==> src/rtl/ex_stage.sv <==
`default_nettype none
// ============================================================================
//  Module      : ex_stage
//  Description : RV32I execute stage: ALU, branch/jump resolution into a
//                registered redirect, and the EX/MEM pipeline register with
//                stall hold and wrong-path squash.
//  Option      : EX_FORWARD_EN enables EX/MEM and WB operand forwarding.
//  Revision    : 1.0 - initial release
// ============================================================================
module ex_stage (
   input  logic        clk,
   input  logic        reset,
   input  logic        stall,
   input  logic        id_ex_valid,
   input  logic [31:0] id_ex_pc,
   input  logic [4:0]  id_ex_rs1,
   input  logic [4:0]  id_ex_rs2,
   input  logic [31:0] id_ex_rs1_val,
   input  logic [31:0] id_ex_rs2_val,
   input  logic [31:0] id_ex_imm,
   input  logic [4:0]  id_ex_rd,
   input  logic [3:0]  alu_op,
   input  logic        alu_src_imm,
   input  logic        is_branch,
   input  logic        is_jal,
   input  logic        is_jalr,
   input  logic        is_lui,
   input  logic        is_auipc,
   input  logic [2:0]  funct3,
   input  logic        reg_write,
   input  logic        mem_read,
   input  logic        mem_write,
   input  logic        wb_reg_write,
   input  logic [4:0]  wb_rd,
   input  logic [31:0] wb_data,
   output logic        ex_mem_valid,
   output logic [31:0] ex_mem_result,
   output logic [31:0] ex_mem_store_data,
   output logic [4:0]  ex_mem_rd,
   output logic        ex_mem_reg_write,
   output logic        ex_mem_mem_read,
   output logic        ex_mem_mem_write,
   output logic        redirect_valid,
   output logic [31:0] redirect_pc
);

   localparam logic [3:0] C_OP_ADD  = 4'd0;
   localparam logic [3:0] C_OP_SUB  = 4'd1;
   localparam logic [3:0] C_OP_SLL  = 4'd2;
   localparam logic [3:0] C_OP_SLT  = 4'd3;
   localparam logic [3:0] C_OP_SLTU = 4'd4;
   localparam logic [3:0] C_OP_XOR  = 4'd5;
   localparam logic [3:0] C_OP_SRL  = 4'd6;
   localparam logic [3:0] C_OP_SRA  = 4'd7;
   localparam logic [3:0] C_OP_OR   = 4'd8;
   localparam logic [3:0] C_OP_AND  = 4'd9;

   localparam logic [2:0] C_F3_BEQ  = 3'b000;
   localparam logic [2:0] C_F3_BNE  = 3'b001;
   localparam logic [2:0] C_F3_BLT  = 3'b100;
   localparam logic [2:0] C_F3_BGE  = 3'b101;
   localparam logic [2:0] C_F3_BLTU = 3'b110;
   localparam logic [2:0] C_F3_BGEU = 3'b111;

   logic        r_squash_pend;
   logic [31:0] w_rs1_val;
   logic [31:0] w_rs2_val;
   logic [31:0] w_op_a;
   logic [31:0] w_op_b;
   logic [4:0]  w_shamt;
   logic [31:0] w_alu;
   logic [31:0] w_pc_plus4;
   logic [31:0] w_pc_imm;
   logic [31:0] w_jalr_sum;
   logic [31:0] w_target;
   logic [31:0] w_result;
   logic        w_cond;
   logic        w_squash;
   logic        w_live;
   logic        w_take;

`ifdef EX_FORWARD_EN
   logic w_ex_hit_a;
   logic w_ex_hit_b;
   logic w_wb_hit_a;
   logic w_wb_hit_b;

   // Loads in EX/MEM carry an address, not data, so they never forward.
   assign w_ex_hit_a = ex_mem_valid && ex_mem_reg_write && !ex_mem_mem_read &&
                       (ex_mem_rd == id_ex_rs1) && (id_ex_rs1 != 5'd0);
   assign w_ex_hit_b = ex_mem_valid && ex_mem_reg_write && !ex_mem_mem_read &&
                       (ex_mem_rd == id_ex_rs2) && (id_ex_rs2 != 5'd0);
   assign w_wb_hit_a = wb_reg_write && (wb_rd == id_ex_rs1) && (id_ex_rs1 != 5'd0);
   assign w_wb_hit_b = wb_reg_write && (wb_rd == id_ex_rs2) && (id_ex_rs2 != 5'd0);

   always_comb begin
      w_rs1_val = id_ex_rs1_val;
      w_rs2_val = id_ex_rs2_val;
      if (w_ex_hit_a)
         w_rs1_val = ex_mem_result;
      else if (w_wb_hit_a)
         w_rs1_val = wb_data;
      if (w_ex_hit_b)
         w_rs2_val = ex_mem_result;
      else if (w_wb_hit_b)
         w_rs2_val = wb_data;
   end
`else
   logic w_unused;

   assign w_rs1_val = id_ex_rs1_val;
   assign w_rs2_val = id_ex_rs2_val;
   assign w_unused  = ^{wb_reg_write, wb_rd, wb_data, id_ex_rs1, id_ex_rs2};
`endif

   assign w_op_a  = w_rs1_val;
   assign w_op_b  = alu_src_imm ? id_ex_imm : w_rs2_val;
   assign w_shamt = w_op_b[4:0];

   always_comb begin
      w_alu = 32'd0;
      case (alu_op)
         C_OP_ADD:  w_alu = w_op_a + w_op_b;
         C_OP_SUB:  w_alu = w_op_a - w_op_b;
         C_OP_SLL:  w_alu = w_op_a << w_shamt;
         C_OP_SLT:  w_alu = {31'd0, $signed(w_op_a) < $signed(w_op_b)};
         C_OP_SLTU: w_alu = {31'd0, w_op_a < w_op_b};
         C_OP_XOR:  w_alu = w_op_a ^ w_op_b;
         C_OP_SRL:  w_alu = w_op_a >> w_shamt;
         C_OP_SRA:  w_alu = $unsigned($signed(w_op_a) >>> w_shamt);
         C_OP_OR:   w_alu = w_op_a | w_op_b;
         C_OP_AND:  w_alu = w_op_a & w_op_b;
         default:   w_alu = 32'd0;
      endcase
   end

   // Branch compare always uses the register operands, never the immediate.
   always_comb begin
      w_cond = 1'b0;
      case (funct3)
         C_F3_BEQ:  w_cond = (w_rs1_val == w_rs2_val);
         C_F3_BNE:  w_cond = (w_rs1_val != w_rs2_val);
         C_F3_BLT:  w_cond = ($signed(w_rs1_val) <  $signed(w_rs2_val));
         C_F3_BGE:  w_cond = ($signed(w_rs1_val) >= $signed(w_rs2_val));
         C_F3_BLTU: w_cond = (w_rs1_val <  w_rs2_val);
         C_F3_BGEU: w_cond = (w_rs1_val >= w_rs2_val);
         default:   w_cond = 1'b0;
      endcase
   end

   assign w_pc_plus4 = id_ex_pc + 32'd4;
   assign w_pc_imm   = id_ex_pc + id_ex_imm;
   assign w_jalr_sum = w_rs1_val + id_ex_imm;
   assign w_target   = is_jalr ? {w_jalr_sum[31:1], 1'b0} : w_pc_imm;

   always_comb begin
      if (is_lui)
         w_result = id_ex_imm;
      else if (is_auipc)
         w_result = w_pc_imm;
      else if (is_jal || is_jalr)
         w_result = w_pc_plus4;
      else
         w_result = w_alu;
   end

   // The slot behind a redirect (or behind one held over a stall) is wrong-path.
   assign w_squash = redirect_valid || r_squash_pend;
   assign w_live   = id_ex_valid && !w_squash;
   assign w_take   = w_live && (is_jal || is_jalr || (is_branch && w_cond));

   always_ff @(posedge clk or negedge reset) begin
      if (!reset) begin
         ex_mem_valid      <= 1'b0;
         ex_mem_result     <= 32'd0;
         ex_mem_store_data <= 32'd0;
         ex_mem_rd         <= 5'd0;
         ex_mem_reg_write  <= 1'b0;
         ex_mem_mem_read   <= 1'b0;
         ex_mem_mem_write  <= 1'b0;
         redirect_valid    <= 1'b0;
         redirect_pc       <= 32'd0;
         r_squash_pend     <= 1'b0;
      end else if (stall) begin
         if (redirect_valid)
            r_squash_pend <= 1'b1;
      end else begin
         r_squash_pend    <= 1'b0;
         ex_mem_valid     <= w_live;
         ex_mem_reg_write <= w_live && reg_write;
         ex_mem_mem_read  <= w_live && mem_read;
         ex_mem_mem_write <= w_live && mem_write;
         if (w_live) begin
            ex_mem_result     <= w_result;
            ex_mem_store_data <= w_rs2_val;
            ex_mem_rd         <= id_ex_rd;
         end else begin
            ex_mem_result     <= 32'd0;
            ex_mem_store_data <= 32'd0;
            ex_mem_rd         <= 5'd0;
         end
         redirect_valid <= w_take;
         if (w_take)
            redirect_pc <= w_target;
      end
   end

endmodule
`default_nettype wire

==> config.mk <==
export PLATFORM = asap7
export DESIGN_NAME = ex_stage
export DESIGN_NICKNAME = d
export VERILOG_FILES = /design/src/rtl/ex_stage.sv
export SDC_FILE = /design/constraint.sdc
export NUM_CORES = 1
export LEC_CHECK = 0
export BUFFER_PORTS_ARGS = -buffer_cell BUFx2_ASAP7_75t_R
export CAP_MARGIN = 20
export CORE_UTILIZATION = 50
export CORNER = BC
export DETAILED_ROUTE_END_ITERATION = 8
export GPL_TIMING_DRIVEN = 1
export PLACE_DENSITY = 0.8
export SYNTH_ARGS = -nofsm -noshare
export SYNTH_HDL_FRONTEND = slang
export SYNTH_SLANG_ARGS = --single-unit
==> constraint.sdc <==
# times in ps, capacitances in fF
create_clock -name clk -period 431 [get_ports clk]
set_input_delay 43.1 -clock clk [delete_from_list [all_inputs] [get_ports clk]]
set_output_delay 43.1 -clock clk [all_outputs]
set_load 2 [all_outputs]
After elaboration in Yosys (flattened, before gate mapping) --
Index checks and enable logic that the tools add are counted. W data, S select, Z words.
Storage, ports and cells: bits in registers 107, bits of input ports 201, output and inout bits 106, word-level logic and storage cells 70
Operators by class: add/subtract/negate cells 5, $lt $le $gt $ge 6, equal/unequal tests 17, shift operators 3, muxes and demuxes 12, bitwise logic cells 4, reductions and logical operators 13
Operator list (number):
- $pmux W32 S10 | 1
- $mux W32 | 7
- $lt A32 B32 Y1 | 4
- $add A32 B32 Y32 | 3
- $ge A32 B32 Y1 | 2
- $add A32 B3 Y32 const B | 1
- $and A32 B32 Y32 | 1
- $eq A32 B32 Y1 | 1
- $ne A32 B32 Y1 | 1
- $or A32 B32 Y32 | 1
- $shl A32 B5 Y32 | 1
- $shr A32 B5 Y32 | 1
- $sshr A32 B5 Y32 | 1
- $sub A32 B32 Y32 | 1
- $xor A32 B32 Y32 | 1
- $eq A4 B3 Y1 const B | 4
- $eq A3 B3 Y1 const B | 4
- $eq A4 B2 Y1 const B | 2
- $eq A4 B4 Y1 const B | 2
- $logic_and A1 B1 Y1 | 6
- $pmux W1 S6 | 1
- $mux W5 | 1
- $eq A4 B1 Y1 const B | 1
- $logic_not A4 Y1 | 1
- 8 further kinds | 11

Depth between registers and ports, before layout --
Gate-level depths: netlist of the first run.
word-level depth 7, gate-level depth with buffers 23, depth with buffers taken out 21

Worst setup path after synthesis of the first run --
OpenSTA, ideal clock, no wires.
path type in2reg, from input id_ex_imm[10], to register ex_mem_result[31], library setup time 5.9 ps, arrival time 481.6 ps, data required time 425.1 ps, setup slack -56.5 ps, stages 22, buffers on the path 2, cell sequence BUFx2 -> AND2x2 -> AO21x1 -> BUFx3 -> XNOR2x2 -> AND2x2 -> AO221x1 -> AO21x1 -> AO21x1 -> AO21x1 -> MAJx2 -> MAJx2 -> MAJx2 -> MAJx2 -> INVx1 -> FAx1 -> AO21x1 -> AO221x1 -> AO21x1 -> AO21x1 -> OA211x2 -> AO222x2
On the way: longest elaborated chain between the ends 7, elaborated cells on any way between the ends 9, classes of those cells add/sub (3); mux (6)
RTL lines:
- start, declared | RTL line 20 | input logic [31:0] id_ex_imm,
- $mux W32 | RTL line 117 | assign w_op_b = alu_src_imm ? id_ex_imm : w_rs2_val;
- $sub A32 B32 Y32 / $add A32 B32 Y32 (equally long branches) | RTL line 124, 123
- $pmux W32 S10 | RTL line 122 | case (alu_op)
- $mux W32 | RTL line 161 | else if (is_jal || is_jalr)
- $mux W32 (*) | RTL line 159 | else if (is_auipc)
- $mux W32 (*) | RTL line 157 | if (is_lui)
- $mux W32 (*) | RTL line 193 | if (w_live) begin
- end signal, assigned | RTL line 194 | ex_mem_result <= w_result;
- end, declared | RTL line 37 | output logic [31:0] ex_mem_result,
Mark *: on every way between the ends. The rest lies on a longest branch, timed or not. A chain may end at the register's enable or synchronous reset.

Worst setup path after layout of the first run --
from input alu_src_imm, to register ex_mem_result[31]
On the way: longest elaborated chain between the ends 7, elaborated cells on any way between the ends 14, classes of those cells add/sub (2); shift (3); mux (6); bitwise (3)
RTL lines:
- start, declared | RTL line 23 | input logic alu_src_imm,
- $mux W32 (*) | RTL line 117
- $sub A32 B32 Y32, or another cell as far along | RTL line 124 | C_OP_SUB: w_alu = w_op_a - w_op_b;
- $pmux W32 S10 (*) | RTL line 122
- $mux W32 (*) | RTL line 161
- $mux W32 (*) | RTL line 159
- $mux W32 (*) | RTL line 157
- $mux W32 (*) | RTL line 193
Marked as above.

==> results.yml, run 1 <==
sta:
  layout_setup_ws_ps: -23.38
  fin_crit_sh_pct: 105.4
  worst_pin_slew_ps: 225.1
  drv_slew: 0
  fmax_ghz: 2.201
  relSlewSlack_pct: 29.65
  rsz0062_at_grt: "true"
  skew_ps: 3.867
  finalHoldViolCount: 0
  setup_violations: 3
  setup_tns_ps: -36.03
  period_needed_ps: 454.4
logic_synthesis:
  syn-cell-area_um2: 317.0
  synthAdderAreaFrac_pct: 6.577
  synth_common_cells: "AO21x1 (370), AND2x2 (298), BUFx2 (229)"
  ys_types: 53
  yosys_warnings: 1
  async_flop_share_pct: 100.0
  synth_top_cell_by_area: "DFFASRHQNx1"
  synth_seq_cells: 107
  synth_comb_area_leader: "compound AO/OA/AOI/OAI gates"
  synthCells: 2793
  synth-xor-area-share_pct: 11.91
  syn_avg_cell_area_um2: 0.1135
  ys_top_cells_by_area: "DFFASRHQNx1 (13%), AO21x1 (10%), AND2x2 (8.2%), XNOR2x2 (7.0%), MAJx2 (6.1%)"
  synth-simple-area-share_pct: 23.02
  ys.flop_type: "DFFASRHQNx1"
  ys_seq_area_share_pct: 12.80
  synth_compound_area_share_pct: 36.60
  yosys.area.top_type_share_pct: 12.80
  yosysMostFrequentCell: "AO21x1"
finish:
  final_layout_size_suffix_gt1_share_pct: 52.78
  layout.area.seq_um2: 40.56
  multi_input_area_um2: 248.0
  antenna_cells: 0
  final_area_um2: 362.7
  nFillCells: 3307
  synthToLayoutAreaGrowth_pct: 14.41
  nNetsFinal: 3460
  utilization_pct: 58.15
power_and_ir_drop:
  leakage_nw: 238.1
  vdd_drop_max_mv: 2.706
  power.total_w: 0.002391
  powerDensity_nw_per_um2: 6592
run_status:
  status: "finished with violations"
  violations: "setup timing"
clock_network:
  clockBufferDepth: 2
  cts_made_buffers: 9
  clkSinkCount: 107
  path_clk_slew_ps: 19
  cts_htree_levels: 3
  clk_latency_ps: 49
  cts_tree: "built"
  cts-root-buf: "BUFx8"
critical_path:
  crit_required_ps: 474
  critPathArrivalTime_ps: 498
  endpoint_kind: "register"
  crit_type: "in -> reg"
  cp_max_fo: 20
  startpoint_type: "input pin"
global_routing:
  overflow: 0
  grt_max_degree: 77
  grt.total_usage_pct: 15.84
  grt_pass1_vias: 25920
  grt_pass1_wl_um: 14650
place:
  place_congestion: 0.7100
  dpl_cell_area_um2: 357.8
  io_buffers: 258
  dp_hpwl_um: 8248
routing:
  wirelength_um: 10140
  wl_m4_um: 1762
  firstDrtPassIters: 5
  ant_nets: 0
  route.detailed.drc: 0
  drt_iter0_drc: 933
  wl_m3_um: 4773
  wl_m2_um: 3027
  viasPerCell: 8.666
  wl_per_cell_um: 2.907
  vias: 30230
flow_run:
  timing.max_cap.violations: 0
hold_path:
  min_path_type: "in -> reg"
floorplanning:
  initial_core_util_pct: 50.82
  io-pin-count: 307
  die_w_um: 27.18
  chipHeight_um: 27.18
  design.core.area_um2: 623.7
  num_rows: 92
  dieArea_um2: 738.7
-- area by class of cell --
type / count / share of cell area [%]
clock inverters: 7 / 0.3136
well taps: 231 / 1.857
inverters: 210 / 2.577
repair buffers: 597 / 13.97
clock buffers: 9 / 0.4342
flip-flops and latches: 107 / 11.18
tie cells: 107 / 1.290
multi-input cells: 2220 / 68.37
-- flip-flops by register name (all words and copies together) (netlist names) --
| register | count |
|---|---|
| ex_mem_mem_read | 1 |
| ex_mem_mem_write | 1 |
| ex_mem_rd | 5 |
| ex_mem_reg_write | 1 |
| ex_mem_result | 32 |
| ex_mem_store_data | 32 |
| ex_mem_valid | 1 |
| r_squash_pend | 1 |
| redirect_pc | 32 |
| redirect_valid | 1 |
-- cells by family (layout without fill, tap and decap cells) --
kind of cell | count (synthesis) | after routing
fa+ha+maj | 155 | 155
flops | 107 | 107
other cells | 1 | 107
simple gates | 799 | 799
compound gates | 1031 | 1031
buf+inv | 465 | 823
xor+xnor | 235 | 235
-- layer usage --
layer  up-vias  global-route usage [%]  part of all wire [%]
M7           -                  0.4772                  0.34
M6           8                 0.04208                 0.099
M5          17                   5.039                   5.2
M4         440                   4.485                    17
M3        3063                   31.61                    47
M2       15930                   35.80                    30
M1       10770                       -                     -
-- through the flow --
step                worst slack [ps]  instances  hold slack (ps)
global placement              -85.50       3461            38.74
global route                  -26.02       3488           0.2909
detailed placement            -86.83       3461            38.90
floorplan                     -38.83       2899            26.20
CTS                           -10.96       3485           0.1955
finish                        -23.38       3488            2.767
-- cell usage in the layout, fill, tap and decap left out, drive strengths merged, types with 32 or more instances in the layout --
cell type	Yosys	routed
AND4	44	44
AO22	71	71
AOI21	61	61
NOR2	71	71
AO32	32	32
XNOR2	143	143
AND2	305	305
AO221	98	98
DFFASRHQN	107	107
OR2	77	77
XOR2	92	92
OAI21	38	38
INV	210	215
BUF	255	606
OA211	131	131
NAND2	112	112
OA21	153	153
TIEHI	1	107
MAJ	148	148
OR3	64	64
AO21	374	374
AND3	86	86
-- worst max-delay path, stage by stage --
cell and delay, ps:
BUFx12f 11, BUFx12f 17, INVx11 7, AO21x2 23
XNOR2x2 28, AND2x4 16, AO221x1 21, AO21x2 22
AO21x2 23, AO21x1 20, MAJx2 22, MAJx2 22
MAJx2 21, MAJx2 20, INVx2 7, FAx1 27
AO21x1 19, AO221x1 22, AO21x1 18, AO21x1 17
OA211x2 25, AO222x2 29
-- path summary, 6_finish.rpt --
path | start | to | slack (ps) | cells past startpoint
max in group asynchronous | reset | ex_mem_store_data[8]$_DFFE_PN0N_ | 328 | 2
max reg2reg | redirect_valid$_DFFE_PN0N_ | ex_mem_result[0]$_DFFE_PN0N_ | 203 | 6
max | alu_src_imm | ex_mem_result[31]$_DFFE_PN0N_ | -23 | 22
min reg2reg | redirect_pc[30]$_DFFE_PN0P_ | redirect_pc[30]$_DFFE_PN0P_ | 39 | 1
min | id_ex_rd[3] | ex_mem_rd[3]$_DFFE_PN0N_ | 3 | 2
min in group asynchronous | reset | r_squash_pend$_DFFE_PN0P_ | 18 | 1
-- power by group --
part	switching (W)	leakage (nW)	internal [W]
Combinational	0.000828	224	0.000884
Clock	0.000152	1.93	0.000108
Sequential	0.0000262	11.9	0.000393
Total	0.00101	238	0.00138
-- timing repair --
action	4_1_cts	5_1_grt
cloned	2	0
gates resized for setup	13	8
pin swaps	5	6
endpoints found under the setup margin	3	9
hold buffers	0	0
setup buffers	6	3
Note: power is estimated with default switching activity, not from simulation.
==> inputs of run 2 (changes only) <==
--- a/config.mk
+++ b/config.mk
@@ -11,7 +11,9 @@
 export CORNER = BC
 export DETAILED_ROUTE_END_ITERATION = 8
 export GPL_TIMING_DRIVEN = 1
-export PLACE_DENSITY = 0.8
+export PLACE_DENSITY = 0.75
+export RECOVER_POWER = 100
+export REMOVE_ABC_BUFFERS = 1
 export SYNTH_ARGS = -nofsm -noshare
 export SYNTH_HDL_FRONTEND = slang
 export SYNTH_SLANG_ARGS = --single-unit
==> run 2 against run 1 <==
Compared with the run above:
- wire length grew 3.2%
- sequential power is essentially flat
- sequential share of layout area is essentially flat
- the run still ends with setup timing unresolved
- via count grew 0.36%
- non-clock buffer count shrank 16
- hold slack gained 0.60 ps
- global-route usage grew 0.58 points
- critical path type unchanged
- register-to-register slack lost 91 ps
- critical path depth is the same
==> results.yml, run 2 (synthesis results as in run 1) <==
hold_path:
  min_path_type: "in -> reg"
clock_network:
  ctsHoldBuffers: 0
  cts-root-buf: "BUFx8"
  cts_htree_levels: 3
  cts_tree: "built"
  clk_latency_ps: 50
  path_clk_slew_ps: 19
  clkSinkCount: 107
  clockBufferDepth: 2
  cts_made_buffers: 9
critical_path:
  cp_max_fo: 7
  slowest_delay_ps: 30
  startpoint_type: "input pin"
  crit_chain: "BUFx12f > BUFx24 > NAND2x2 > OA211x2 > MAJx2 > AO31x2 > AO21x1 > AO221x1 > AO21x2 > AO21x2 > MAJx2 > MAJx2 > MAJx2 > MAJx2 > INVx2 > FAx1 > AO21x1 > AO221x1 > AO21x1 > AO21x1 > OA211x2 > AO222x2"
  reg2reg_slack_ps: 112
  crit_required_ps: 476
  slowest_stage: "OA211x2"
  cp_top_family: "compound AO/OA/AOI/OAI gates"
  critPathArrivalTime_ps: 495
  crit_type: "in -> reg"
  path_common_cell: "MAJx2"
  endpoint_kind: "register"
  cp_num_buf_inv: 3
finish:
  final_layout_size_suffix_gt1_share_pct: 52.51
  final_cell_count_no_fill: 3472
  synthToLayoutAreaGrowth_pct: 13.94
  final_common_cell: "AO21x1"
  nNetsFinal: 3444
  largestRegisters: "ex_mem_result: 32 flops, ex_mem_store_data: 32 flops, redirect_pc: 32 flops"
  antenna_cells: 0
  nFillCells: 3302
  final_cell_mix: "AO21x1 (367), AND2x2 (293), BUFx3 (287), BUFx2 (273), INVx1 (207)"
  final_area_um2: 361.2
  utilization_pct: 57.91
floorplanning:
  design.core.area_um2: 623.7
  num_rows: 92
  dieArea_um2: 738.7
  io-pin-count: 307
  die_w_um: 27.18
  initial_core_util_pct: 50.82
  chipHeight_um: 27.18
global_routing:
  grt_pass1_vias: 26560
  grt.total_usage_pct: 16.42
  grt_max_degree: 77
  grt_pass1_wl_um: 15180
  overflow: 0
routing:
  wirelength_um: 10470
  viasPerCell: 8.738
  ant_nets: 0
  drt_iter0_drc: 791
  wl_per_cell_um: 3.015
  route.detailed.drc: 0
  firstDrtPassIters: 6
  vias: 30340
power_and_ir_drop:
  leakage_nw: 236.3
  powerDensity_nw_per_um2: 6646
  vdd_drop_max_mv: 2.388
sta:
  finalHoldViolCount: 0
  setup_tns_ps: -32.15
  rsz0062_at_grt: "true"
  drv_slew: 0
  fin_crit_sh_pct: 104.5
  skew_ps: 6.126
  fmax_ghz: 2.220
  layout_setup_ws_ps: -19.50
  worst_pin_slew_ps: 262.9
  setup_violations: 3
  period_needed_ps: 450.5
  hold_slack_ps: 3.368
  relSlewSlack_pct: 17.84
place:
  dp_hpwl_um: 8483
  dp_cells: 3443
  dpl_cell_area_um2: 356.0
  io_buffers: 258
  place_congestion: 0.6650
run_status:
  violations: "setup timing"
  status: "finished with violations"
flow_run:
  timing.max_cap.violations: 0
run 2: path summary, 6_finish.rpt:
| path | cells past startpoint | start | endpoint |
|---|---|---|---|
| max in group asynchronous | 2 | reset | ex_mem_store_data[5]$_DFFE_PN0N_ |
| worst min register to register | 1 | redirect_pc[31]$_DFFE_PN0P_ | redirect_pc[31]$_DFFE_PN0P_ |
| min in group asynchronous | 1 | reset | ex_mem_store_data[30]$_DFFE_PN0N_ |
| worst min-delay path | 2 | id_ex_rd[1] | ex_mem_rd[1]$_DFFE_PN0N_ |
| worst max-delay path | 22 | alu_src_imm | ex_mem_result[31]$_DFFE_PN0N_ |
| worst max register to register | 6 | redirect_valid$_DFFE_PN0N_ | redirect_pc[8]$_DFFE_PN0P_ |
run 2: layout make-up:
class | count | area [µm²] | share of cell area (%)
multi-input combinational | 2220 | 248.1 | 68.68
timing repair buffer | 581 | 48.68 | 13.48
sequential | 107 | 40.56 | 11.23
inverter | 210 | 9.258 | 2.563
tap | 231 | 6.736 | 1.865
tie | 107 | 4.680 | 1.296
clock inverter | 7 | 1.618 | 0.4481
clock buffer | 9 | 1.575 | 0.4360
run 2: through the flow:
step / total power, W / worst slack, ps
4_1_cts: 0.002377 / -11.90
6_report: 0.002401 / -19.50
3_3_place_gp: 0.002078 / -95.74
2_1_floorplan: 0.001621 / -283.0
3_5_place_dp: 0.002093 / -99.28
5_1_grt: 0.002461 / -27.66
run 2: layer usage:
metal,track usage [%],wire [µm],vias up,share of wire [%]
M7,0.04545,3,-,0.029
M6,0.07574,17,2,0.16
M5,4.636,473,10,4.5
M4,6.144,1869,399,18
M3,32.94,4936,2931,47
M2,36.30,3168,16260,30
M1,-,-,10740,-
run 2: where the power goes:
part | switching, W | total [W] | internal (W)
Clock | 0.000166 | 0.000277 | 0.000111
Sequential | 0.0000268 | 0.000419 | 0.000392
Combinational | 0.000828 | 0.00170 | 0.000875
run 2: what timing repair did:
action / 4_1_cts / 5_1_grt
gates cloned: 2 / 0
hold endpoints to repair: 0 / 0
setup buffers: 5 / 6
pin swaps: 18 / 9
gates resized for setup: 16 / 7
endpoints found under the setup margin: 7 / 4
